## src/rtl/picoblaze_sample_pkg.sv

```systemverilog
// Shared types and widths for the PicoBlaze sample server.
package picoblaze_sample_pkg;

  localparam int unsigned SAMPLE_W = 16;
  localparam int unsigned OUT_W    = 8;
  localparam int unsigned WORD_W   = 32;

  typedef enum logic [1:0] {
    IDLE      = 2'd0,
    REQ       = 2'd1,
    WAIT_DATA = 2'd2,
    SERVE_HI  = 2'd3
  } state_e;

  typedef enum logic {
    LOW  = 1'b0,
    HIGH = 1'b1
  } half_e;

endpackage

```

## src/rtl/picoblaze_sample_server_sample_abs_scale.sv

```systemverilog
// Signed 16-bit sample to 8-bit magnitude: |s| (with -32768 saturated to 32767), bits [14:7].
module sample_abs_scale
  import picoblaze_sample_pkg::*;
(
  input  logic [SAMPLE_W-1:0] sample_i,
  output logic [OUT_W-1:0]    mag_o
);

  logic [SAMPLE_W-1:0] mag;

  always_comb begin
    mag = sample_i;
    if (sample_i[SAMPLE_W-1]) begin
      if (sample_i == {1'b1, {(SAMPLE_W-1){1'b0}}}) begin
        mag = {1'b0, {(SAMPLE_W-1){1'b1}}};
      end else begin
        mag = SAMPLE_W'(~sample_i + SAMPLE_W'(1));
      end
    end
    mag_o = OUT_W'(mag >> 7);
  end

endmodule

```

## src/rtl/picoblaze_sample_server.sv

```systemverilog
// Serves 8-bit magnitude samples to PicoBlaze, fetching packed 16-bit pairs from word memory.
// Optional SAMPLE_SERVER_OVERRUN_EN adds a sticky overrun flag for requests dropped while busy.
module picoblaze_sample_server
  import picoblaze_sample_pkg::*;
#(
  parameter int unsigned           ADDR_WIDTH = 23,
  parameter logic [ADDR_WIDTH-1:0] START_ADDR = '0,
  parameter logic [ADDR_WIDTH-1:0] END_ADDR   = ADDR_WIDTH'(23'h3FFFF)
) (
  input  logic                  clk,
  input  logic                  reset_n,
  input  logic                  get_new_addr,
  output logic [OUT_W-1:0]      sample_out,
  output logic                  sample_valid,
  output logic                  busy,
  output logic [ADDR_WIDTH-1:0] mem_addr,
  output logic                  mem_read,
  input  logic                  mem_waitrequest,
  input  logic [WORD_W-1:0]     mem_readdata,
  input  logic                  mem_readdatavalid
`ifdef SAMPLE_SERVER_OVERRUN_EN
  ,output logic                 overrun
`endif
);

  state_e                state_q, state_d;
  half_e                 half_q, half_d;
  logic                  gna_q;
  logic [SAMPLE_W-1:0]   hi_hold_q, hi_hold_d;
  logic [OUT_W-1:0]      sample_q, sample_d;
  logic                  valid_q, valid_d;
  logic                  busy_q, busy_d;
  logic [ADDR_WIDTH-1:0] addr_q, addr_d;
  logic                  read_q, read_d;
  logic                  req;
  logic [OUT_W-1:0]      scale_lo, scale_hi;

  assign req = get_new_addr & ~gna_q;

  sample_abs_scale u_scale_lo (
    .sample_i (mem_readdata[SAMPLE_W-1:0]),
    .mag_o    (scale_lo)
  );

  sample_abs_scale u_scale_hi (
    .sample_i (hi_hold_q),
    .mag_o    (scale_hi)
  );

  // State and registered outputs
  always_ff @(posedge clk) begin
    if (!reset_n) begin
      state_q   <= IDLE;
      half_q    <= LOW;
      gna_q     <= 1'b0;
      hi_hold_q <= '0;
      sample_q  <= '0;
      valid_q   <= 1'b0;
      busy_q    <= 1'b0;
      addr_q    <= START_ADDR;
      read_q    <= 1'b0;
    end else begin
      state_q   <= state_d;
      half_q    <= half_d;
      gna_q     <= get_new_addr;
      hi_hold_q <= hi_hold_d;
      sample_q  <= sample_d;
      valid_q   <= valid_d;
      busy_q    <= busy_d;
      addr_q    <= addr_d;
      read_q    <= read_d;
    end
  end

  // Next-state logic
  always_comb begin
    state_d = state_q;
    unique case (state_q)
      IDLE:      if (req) state_d = (half_q == LOW) ? REQ : SERVE_HI;
      REQ:       if (!mem_waitrequest) state_d = WAIT_DATA;
      WAIT_DATA: if (mem_readdatavalid) state_d = IDLE;
      SERVE_HI:  state_d = IDLE;
      default:   state_d = IDLE;
    endcase
  end

  // Next values for the registered outputs and datapath
  always_comb begin
    half_d    = half_q;
    hi_hold_d = hi_hold_q;
    sample_d  = sample_q;
    valid_d   = 1'b0;
    busy_d    = busy_q;
    addr_d    = addr_q;
    read_d    = read_q;
    unique case (state_q)
      IDLE: begin
        if (req) begin
          busy_d = 1'b1;
          read_d = (half_q == LOW);
        end
      end
      REQ: begin
        if (!mem_waitrequest) read_d = 1'b0;
      end
      WAIT_DATA: begin
        if (mem_readdatavalid) begin
          hi_hold_d = mem_readdata[WORD_W-1:SAMPLE_W];
          sample_d  = scale_lo;
          valid_d   = 1'b1;
          busy_d    = 1'b0;
          half_d    = HIGH;
        end
      end
      SERVE_HI: begin
        sample_d = scale_hi;
        valid_d  = 1'b1;
        busy_d   = 1'b0;
        half_d   = LOW;
        addr_d   = (addr_q == END_ADDR) ? START_ADDR : addr_q + ADDR_WIDTH'(1);
      end
      default: begin
        read_d = 1'b0;
        busy_d = 1'b0;
      end
    endcase
  end

`ifdef SAMPLE_SERVER_OVERRUN_EN
  logic overrun_q;

  // Sticky record of any request arriving while a previous one is in flight
  always_ff @(posedge clk) begin
    if (!reset_n) begin
      overrun_q <= 1'b0;
    end else if (req && busy_q) begin
      overrun_q <= 1'b1;
    end
  end

  assign overrun = overrun_q;
`endif

  assign sample_out   = sample_q;
  assign sample_valid = valid_q;
  assign busy         = busy_q;
  assign mem_addr     = addr_q;
  assign mem_read     = read_q;

endmodule

```

## config.mk

```make
export PLATFORM = asap7
export DESIGN_NAME = picoblaze_sample_server
export DESIGN_NICKNAME = d
export VERILOG_FILES = /design/src/rtl/picoblaze_sample_pkg.sv /design/src/rtl/picoblaze_sample_server_sample_abs_scale.sv /design/src/rtl/picoblaze_sample_server.sv
export SDC_FILE = /design/constraint.sdc
export NUM_CORES = 1
export LEC_CHECK = 0
export ABC_AREA = 1
export BUFFER_PORTS_ARGS = -buffer_cell BUFx4_ASAP7_75t_R
export CAP_MARGIN = 10
export CORE_MARGIN = 2.5
export CORE_UTILIZATION = 30
export CORNER = BC
export CTS_CLUSTER_DIAMETER = 25
export DETAILED_ROUTE_END_ITERATION = 10
export GPL_TIMING_DRIVEN = 0
export PLACE_DENSITY_LB_ADDON = 0.12
export SETUP_SLACK_MARGIN = 10.0
export SLEW_MARGIN = 0
export SYNTH_ARGS = -nofsm -noshare
export SYNTH_HDL_FRONTEND = slang
export SYNTH_SLANG_ARGS = --single-unit
```

## constraint.sdc

```tcl
# times in ps, capacitances in fF
create_clock -name clk -period 231 [get_ports clk]
set_input_delay 23.1 -clock clk [delete_from_list [all_inputs] [get_ports clk]]
set_output_delay 23.1 -clock clk [all_outputs]
set_load 5 [all_outputs]
```

==> impl_results.md, run 1 <==
* Post-DP HPWL at 861.2 um
* Critical path startpoint category: flip-flop
* Post-detailed-route count of antenna-violating nets at 0
* Avg Inst Size Synth at between 0.1 and 0.15 um^2
* # setup viols final at 0
* CP endpoint kind: flip-flop
* Synth cell types at 26
* CP dominant cell by count: INVx1
* Post-layout utilization of the core at 38.76%
* DRC Markers at 0
* Pwr Density at around 20000 mW/mm^2
* FMAX at approximately 5 GHz
* Final hold violations at 0
* Critical R2R Launch: state_q[0]
* GRT overflow at 0
* Ant diodes at 0
* Worst EP required at between 200 and 300 ps
* Hold Buf Count CTS at 17
* TritonCTS Buffers at 5
* Gate Count Post-Synth at about 400
* Maximum clock insertion buffer count at 2
* DIE AREA at just over 300 um^2
* Reg clk slew, reported paths at ~23 ps
* Static Leakage at 0.03778 uW
* 1st-pass router iterations at 3
* Global-route wire length before repair at 1659 um
* Hold depth at 3
* Worst reg2reg path depth at 7
* CTS tree: built
* Seq/Total Area, Yosys at between 30% and 40%
* Clock sink total at 54
* Post-CTS sizing at 0
* Hold endpoint: gna_q
* DP Cell Count at about 560
* Core ar. at around 150 um^2
* Largest net degree at the start of global routing at 17
* Max-Cap Viols at 0
* Vias at about 3300
* Outcome: finished, final reports clean
* Io pins at between 70 and 80
* Worst hold path type: in -> reg
* Number of setup buffers added after CTS at 0
* Worst-margin pin slew at approximately 57 ps
* I/O Buffers at slightly below 70
* Crit Path Max Fanout at 8
* Finished Layout Cells at ~580
* Critical Path, Cell by Cell: NOR2x2 -> INVx1 -> OAI21x1 -> INVx1 -> NAND2x1 -> NAND3x1 -> AOI21x1
* Final min period at between 200 and 250 ps
* Reg2Reg Setup Slack at approximately 25 ps
* Syn_nets at roughly 440
* Clk Latency, worst-skew pair at 47 ps
* Synthesized flop and latch total at 54
* Tot GR Track Use at 4.238%
* Clock Skews at approximately 3.7 ps
* Row Count at 45
* Highest-count cells in the layout ignoring fill and taps: 73 x BUFx4, 72 x NAND2x1, 56 x INVx1
* Area growth, synth to finish at 24.52%
* Part of the cycle the worst path needs at between 80 and 90%
* Final WL at approximately 1100 um
* Min-delay src: get_new_addr
* Mapped Area at roughly 47 um^2
* Chip width at 17.57 um
* Setup CP Type: reg -> reg
* Routed vias/inst at about 5.7
* Vias in the first global route at about 3200
* Slew headroom at 82.08%
* Initial Util at 31.13%
* Arrival @ worst endpoint at 251 ps
* RSZ-0062 raised after global routing: false
* Slowest stage cell on the critical path: DFFHQNx1
* H-tree levels at 2
* Drt initial violations at 63
* Worst IR Drop VDD at about 4600 uV
* Setup TNS at 0 ps
* Chip height at between 15 and 20 um
* Clock Root Buffer: BUFx4
* Most common cell after layout, fill and taps aside: BUFx4
* Share of cells above drive strength 1 at a little over a third
* Final GP Congestion at ~0.51
* Fillcell total at approximately 800
* Syn. warnings at 1
* Wirelength per Cell at around 1.8 um
* Slowest stage delay, CP at 58 ps
* R2r endpoint: sample_out[0]
* Nets at between 500 and 600
* Final Max Slew Viols at 0
-- layer usage --
metal | wire, um | track usage (%)
M3 | 411 | 7.063
M4 | 88 | 2.192
M7 | 0 | 0
M6 | 0 | 0
M2 | 494 | 9.958
M5 | 56 | 1.622
-- state kept, by name, summed over array words and instances, names as in the netlist --
register,cells
mem_addr,23
hi_hold_q,16
sample_out,8
state_q,2
busy,1
gna_q,1
half_q,1
mem_read,1
sample_valid,1
-- area by class of cell --
| class | instances | area, um^2 | area share [%] |
|---|---|---|---|
| clock inverters | 1 | 0.1166 | 0.1977 |
| flip-flops and latches | 54 | 15.75 | 26.69 |
| well taps | 90 | 2.624 | 4.448 |
| multi-input cells | 274 | 27.88 | 47.24 |
| repair buffers | 85 | 8.179 | 13.86 |
| clock buffers | 7 | 0.6998 | 1.186 |
| plain buffers | 13 | 1.064 | 1.804 |
| inverters | 60 | 2.697 | 4.571 |
-- per-stage QoR --
step | hold WS, ps | cell area [um^2] | worst slack [ps] | power, uW
2_1_floorplan | 25.25 | 47.39 | 36.58 | 905.7
3_3_place_gp | 39.20 | 56.95 | 16.96 | 1001
3_5_place_dp | 39.71 | 56.95 | 16.77 | 1002
4_1_cts | 3.993 | 59.01 | 20.79 | 1196
5_1_grt | 2.903 | 59.01 | 11.20 | 1229
6_report | 5.974 | 59.01 | 25.01 | 1182
-- worst max-delay path, delay by kind of cell (launching register included) --
family | cells | cell delay (ps)
AND/OR/NAND/NOR | 3 | 52
AO/OA/AOI/OAI | 2 | 33
buffers and inverters | 2 | 57
flip-flops | 1 | 58
-- kinds of logic (layout without fill, tap and decap cells) --
group	after synthesis	after routing	synth area share, %
AOI/OAI and AO/OA	97	97	22.28
xor gates and xnor gates	11	11	3.723
buffers and inverters	73	166	7.938
DFF	54	54	33.23
and+or+nand+nor	166	166	32.83
-- cells in the mapped netlist --
| cell type | number | area share, % |
|---|---|---|
| AND2x2 | 11 | 2.0 |
| AND2x4 | 1 | 0.31 |
| AND3x1 | 12 | 2.2 |
| AO21x1 | 15 | 2.8 |
| AOI211x1 | 1 | 0.37 |
| AOI21x1 | 28 | 6.9 |
| BUFx2 | 11 | 1.7 |
| BUFx4f | 1 | 0.25 |
| BUFx6f | 1 | 0.31 |
| DFFHQNx1 | 54 | 33 |
| INVx1 | 56 | 5.2 |
| INVx2 | 3 | 0.37 |
| INVx3 | 1 | 0.15 |
| NAND2x1 | 72 | 13 |
| NAND2x2 | 2 | 0.62 |
| NAND3x1 | 7 | 2.4 |
| NOR2x1 | 52 | 9.6 |
| NOR2x2 | 2 | 0.62 |
| NOR3x1 | 3 | 1.0 |
| OA211x2 | 12 | 3.0 |
| OA21x2 | 26 | 5.6 |
| OAI21x1 | 15 | 3.7 |
| OR2x2 | 3 | 0.55 |
| OR4x1 | 1 | 0.22 |
| XNOR2x2 | 5 | 1.7 |
| XOR2x2 | 6 | 2.0 |
-- power by group --
group	total [uW]	switching [uW]	internal, uW
clock network	196	123	72.7
registers	482	40.5	442
logic	504	275	230
-- how the worst max path moves through the flow --
| stage | from | end | depth (start not counted) | slack, ps |
|---|---|---|---|---|
| after floorplan | state_q[0] | mem_addr[14] | 8 | 37 |
| after global placement | state_q[0] | sample_out[0] | 7 | 17 |
| after detailed placement | state_q[0] | sample_out[0] | 7 | 17 |
| after CTS | state_q[0] | sample_out[0] | 7 | 21 |
| after global routing | state_q[0] | sample_out[0] | 7 | 11 |
| final | state_q[0] | sample_out[0] | 7 | 25 |
Power figures use the tool's default switching activity.
==> run 2: changes to the inputs <==
Clock period 231 ps to 170 ps, I/O delays scaled along.
==> impl_results.md, run 2 (synthesis results as in run 1) <==
* Outcome: finished, violations left
* Violated checks: setup timing
* Part of the cycle the worst path needs at 106.6% (+17 points)
* Min-delay src: mem_readdata[31]
* Worst hold path type: in -> reg
* Reg clk slew, reported paths at 23 ps (about the same)
* Share of cells above drive strength 1 at 49.10% (+13 points)
* Worst-margin pin slew at 55.71 ps (-1.649 ps)
* Crit Path Max Fanout at 4 (-4)
* Crit. Startpoint: mem_addr[4]
* Row Count at 45 (unchanged)
* CP endpoint: mem_addr[14]
* Final min period at 181.2 ps (-24.74 ps)
* Io pins at 71 (unchanged)
* Final WL at 1089 um (+3.6%)
* Vias in the first global route at 3436 (+5.8%)
* # setup viols final at 28 (+28)
* Setup CP Type: reg -> reg
* M3 WL post-DR at 480 um (+17%)
* Largest net degree at the start of global routing at 17 (unchanged)
* Ant diodes at 0 (unchanged)
* Wirelength per Cell at 1.681 um (-6.6%)
* Slowest stage cell on the critical path: DFFHQNx2
* Clock sink total at 54 (unchanged)
* H-tree levels at 2 (unchanged)
* Worst EP required at 210 ps (-66 ps)
* R2r endpoint: mem_addr[14]
* Chip width at 17.57 um (unchanged)
* Clock Skews at 2.831 ps (-0.8875 ps)
* Slew headroom at 82.59% (+0.52 points)
* Pre-CTS setup slack at -36.51 ps (-53.28 ps)
* Pwr Density at 28680 mW/mm^2 (+43%)
* 1st-pass router iterations at 2 (-1)
* GRT overflow at 0 (unchanged)
* CTS tree: built
* Final Worst Setup Slack at -11.24 ps (-36.26 ps)
* Core ar. at 152.2 um^2 (unchanged)
* DP Area at 57.53 um^2 (+1.0%)
* Nets at 594 (+12%)
* DIE AREA at 308.6 um^2 (unchanged)
* Area growth, synth to finish at 43.05%
* TritonCTS Buffers at 5 (unchanged)
* Maximum clock insertion buffer count at 2 (unchanged)
* Post-DP HPWL at 863.9 um (+0.31%)
* Clock Root Buffer: BUFx4
* Most common cell after layout, fill and taps aside: BUFx4
* Drt initial violations at 48 (-24%)
* Number of flip-flops in the largest register at 23 (unchanged)
* RSZ-0062 raised after global routing: true
* Slowest stage delay, CP at 52 ps (-6 ps)
* M2 wire length at 491 um (-0.61%)
* Routed vias/inst at 5.554 (-1.8%)
* CP endpoint kind: flip-flop
* Final Max Slew Viols at 0 (unchanged)
* Post-detailed-route count of antenna-violating nets at 0 (unchanged)
* WHS at 2.204 ps (-3.771 ps)
* Initial Util at 31.13% (unchanged)
* Final hold violations at 0 (unchanged)
* Vias at 3599 (+8.9%)
* Chip height at 17.57 um (unchanged)
* DP Cell Count at 559 (unchanged)
* Reg2Reg Setup Slack at -11 ps (-36 ps)
* Highest-count cells in the layout ignoring fill and taps: 71 x BUFx4, 61 x NAND2x1, 50 x DFFHQNx1
* Worst IR Drop VDD at 9477 uV (+110%)
* DRC Markers at 0 (unchanged)
* I/O Buffers at 68 (unchanged)
* Finished Layout Cells at 648 (+11%)
* Tot GR Track Use at 4.368% (+0.13 points)
* Post-route cell area at 67.78 um^2 (+15%)
* FMAX at 5.517 GHz (+14%)
* CP dominant cell by count: NAND2x2
* Final GP Congestion at 0.5194 (+1.2%)
* Max-Cap Viols at 0 (unchanged)
* Critical path startpoint category: flip-flop
* Clk Latency, worst-skew pair at 45 ps (-2 ps)
* Worst reg2reg path depth at 9 (+2)
* Arrival @ worst endpoint at 221 ps (-29 ps)
* Static Leakage at 0.05001 uW (+32%)
* Critical R2R Launch: mem_addr[4]
* M4 routed WL at 79 um (-10%)
* Critical Path, Cell by Cell: NOR2x2 -> NAND2x2 -> NOR2x1 -> AND2x4 -> NAND2x2 -> INVx2 -> NAND2x1 -> AND2x2 -> OA21x2
* Global-route wire length before repair at 1705 um (+2.8%)
-- run 2: cell count changes in the layout (fill, tap and decap cells not counted), sizes merged --
cell,before,now
BUF,105,169
-- run 2: final cells by class --
class	count	area, um^2
Multi-Input combinational cell	274	29.15
Inverter	60	2.974
Fill cell	836	84.43
Tap cell	90	2.624
Clock inverter	1	0.07290
Clock buffer	7	1.021
Sequential cell	54	15.80
Timing Repair Buffer	149	14.70
Buffer	13	1.443
-- run 2: stage by stage --
step	utilization, %	TNS (ps)	power [uW]
global route	44.53	-309.9	2017
finish	44.53	-120.5	1944
floorplan	-	-155.8	1246
CTS	42.38	-139.0	1836
global placement	37.80	-561.2	1374
detailed placement	37.80	-562.1	1376
-- run 2: timing repair --
item                                    CTS  global route
gates resized for setup                  22            33
endpoints found under the setup margin   43            54
pin swaps                                31            47
gates cloned                              1             0
endpoints found under the hold margin    17             2
hold buffers                             22             2
setup buffers                            36            21
-- run 2: how the worst min path moves through the flow --
stage | end | slack (ps) | cells past startpoint
2_1_floorplan | gna_q | 19 | 1
3_3_place_gp | gna_q | 37 | 2
3_5_place_dp | gna_q | 37 | 2
4_1_cts | hi_hold_q[13] | 0.05 | 3
5_1_grt | hi_hold_q[15] | 0.1 | 3
6_report | hi_hold_q[15] | 2 | 3
-- run 2: power breakdown --
group / total (uW) / switching (uW) / internal [uW]
Combinational: 973 / 461 / 511
Clock: 326 / 166 / 160
Sequential: 646 / 43.8 / 602
Total: 1940 / 671 / 1270
-- run 2: critical path, delay by kind of cell (launching register included) --
kind | cells | cell delay [ps]
flops | 1 | 52
buf+inv | 1 | 12
simple gates | 7 | 93
compound gates | 1 | 15
-- run 2: routing by layer --
layer	global-route usage, %	vias to the layer above	part of all wire [%]
M1	-	1573	-
M2	10.02	1885	45
M3	8.149	104	44
M4	1.897	37	7.3
M5	1.174	0	3.4
M6	0	0	0
M7	0	-	0
==> run 3: changes to the inputs <==
Settings changed: SKIP_CTS_REPAIR_TIMING set to 1.
==> impl_results.md, run 3 (synthesis results as in run 1) <==
* Critical R2R Launch: mem_addr[1]
* Vias in the first global route at 3138 (-8.7%)
* Io pins at 71 (unchanged)
* Post-route cell area at 66.19 um^2 (-2.3%)
* Max-Cap Viols at 0 (unchanged)
* Maximum clock insertion buffer count at 2 (unchanged)
* Chip height at 17.57 um (unchanged)
* Post-DP HPWL at 863.9 um (unchanged)
* Crit. Startpoint: mem_addr[1]
* CP endpoint: mem_addr[14]
* Comb pwr share at 47.8% (-2.2 points)
* Final Max Slew Viols at 0 (unchanged)
* Routed vias/inst at 5.581 (+0.49%)
* Most common cell after layout, fill and taps aside: BUFx4
* Chip width at 17.57 um (unchanged)
* WHS at 1.811 ps (-0.3921 ps)
* Worst IR Drop VDD at 9146 uV (-3.5%)
* Row Count at 45 (unchanged)
* Pre-CTS setup slack at -36.51 ps (unchanged)
* Outcome: finished, violations left
* P_sw at 648.4 uW (-3.4%)
* Final min period at 186.9 ps (+5.632 ps)
* CP endpoint kind: flip-flop
* Finished Layout Cells at 645 (-0.46%)
* CTS tree: built
* Global-route wire length before repair at 1617 um (-5.2%)
* DIE AREA at 308.6 um^2 (unchanged)
* Arrival @ worst endpoint at 227 ps (+5 ps)
* Reg area at 15.80 um^2 (unchanged)
* Clock sink total at 54 (unchanged)
* Clock Root Buffer: BUFx4
* Number of flip-flops in the largest register at 23 (unchanged)
* H-tree levels at 2 (unchanged)
* 1st-pass router iterations at 2 (unchanged)
* Worst hold path type: in -> reg
* Fillcell total at 849 (+1.6%)
* Slowest stage cell on the critical path: DFFHQNx1
* Reg clk slew, reported paths at 23 ps (about the same)
* Final WL at 1107 um (+1.7%)
* Pwr Density at 28330 mW/mm^2 (-1.2%)
* # setup viols final at 26 (-7.1%)
* Vias at 3600 (+0.028%)
* R2r endpoint: mem_addr[14]
* Highest-count cells in the layout ignoring fill and taps: 72 x BUFx4, 67 x NAND2x1, 50 x INVx1, 50 x DFFHQNx1, 49 x NOR2x1
* Nets at 591 (-0.51%)
* Slew headroom at 82.24% (-0.35 points)
* FMAX at 5.351 GHz (-3.0%)
* Clk Latency, worst-skew pair at 47 ps (about the same)
* Drt initial violations at 74 (+54%)
* Pwr Total at 1875 uW (-3.6%)
* Final hold violations at 0 (unchanged)
* Net Sw Frac at 34.58% (+0.063 points)
* Violated checks: setup timing
* GRT overflow at 0 (unchanged)
* DP Cell Count at 559 (unchanged)
* Sequential share of power at 34.8% (+1.6 points)
* Clock Skews at 3.265 ps (+0.4338 ps)
* Core ar. at 152.2 um^2 (unchanged)
* Post-detailed-route count of antenna-violating nets at 0 (unchanged)
* Slowest stage delay, CP at 47 ps (-5 ps)
* Largest net degree at the start of global routing at 17 (unchanged)
* DP Area at 57.53 um^2 (unchanged)
* Area of the multi-input gates at 28.59 um^2 (-1.9%)
* Critical Path, Cell by Cell: NOR2x1 -> NAND2x1 -> NOR2x1 -> AND2x4 -> NAND2x2 -> INVx2 -> NAND2x1 -> AND2x2 -> OA21x2
* Setup CP Type: reg -> reg
* Initial Util at 31.13% (unchanged)
* Area growth, synth to finish at 39.69%
* Tot GR Track Use at 4.212% (-0.16 points)
* Cell internal pwr at 1226 uW (-3.6%)
* Wirelength per Cell at 1.716 um (+2.1%)
* DRC Markers at 0 (unchanged)
* Part of the cycle the worst path needs at 109.9% (+3.3 points)
* Clock Power Share at 17.4% (+0.6 points)
* Worst EP required at 210 ps (about the same)
* Share of cells above drive strength 1 at 46.67% (-2.4 points)
* TritonCTS Buffers at 5 (unchanged)
* RSZ-0062 raised after global routing: true
* Crit Path Max Fanout at 4 (unchanged)
* Final Worst Setup Slack at -16.88 ps (-5.632 ps)
* Final GP Congestion at 0.5194 (unchanged)
* Worst reg2reg path depth at 9 (unchanged)
* Worst-margin pin slew at 56.82 ps (+1.110 ps)
* Reg2Reg Setup Slack at -17 ps (-6 ps)
* Static Leakage at 0.04735 uW (-5.3%)
* Critical path startpoint category: flip-flop
* I/O Buffers at 68 (unchanged)
* Ant diodes at 0 (unchanged)
run 3: worst max-delay path: cells and delay by family, from the launching register on:
family,cells,cell delay (ps)
and+or+nand+nor,7,104
buffers and inverters,1,11
AOI/OAI and AO/OA,1,15
DFF,1,47
run 3: how the worst min path moves through the flow:
| stage | startpoint | cells after the start | slack (ps) | endpoint |
|---|---|---|---|---|
| after CTS | get_new_addr | 2 | -15 | gna_q |
| after detailed placement | get_new_addr | 2 | 37 | gna_q |
| final | reset_n | 3 | 2 | mem_addr[11] |
| after global placement | get_new_addr | 2 | 37 | gna_q |
| after floorplan | get_new_addr | 1 | 19 | gna_q |
| after global routing | reset_n | 3 | 2 | mem_addr[11] |
run 3: final cells by class:
type,instances,share of cell area [%]
clock inverter,1,0.1101
multi-input combinational,274,43.19
clock buffer,7,1.542
timing repair buffer,146,21.19
buffer,13,1.806
sequential,54,23.88
inverter,60,4.317
tap,90,3.965
run 3: metrics by stage:
stage	util (%)	setup TNS [ps]
after floorplan	-	-155.8
after global placement	37.80	-561.2
after detailed placement	37.80	-562.1
after CTS	38.52	-501.9
after global routing	43.49	-342.7
final	43.49	-146.2
run 3: routing by layer:
layer	vias up	track usage, %	share of wire (%)	wire [um]
M7	-	0	0	0
M5	0	1.292	3.5	39
M6	0	0	0	0
M2	1874	9.402	44	486
M1	1568	-	-	-
M4	36	2.512	8.7	96
M3	122	7.445	44	485
run 3: power by group through the flow:
stage / clock [uW] / sequential, uW / combinational (uW)
finish: 327 / 652 / 897
global route: 348 / 656 / 940
CTS: 333 / 657 / 700
detailed placement: 0 / 678 / 698
global placement: 0 / 678 / 696
floorplan: 0 / 672 / 574
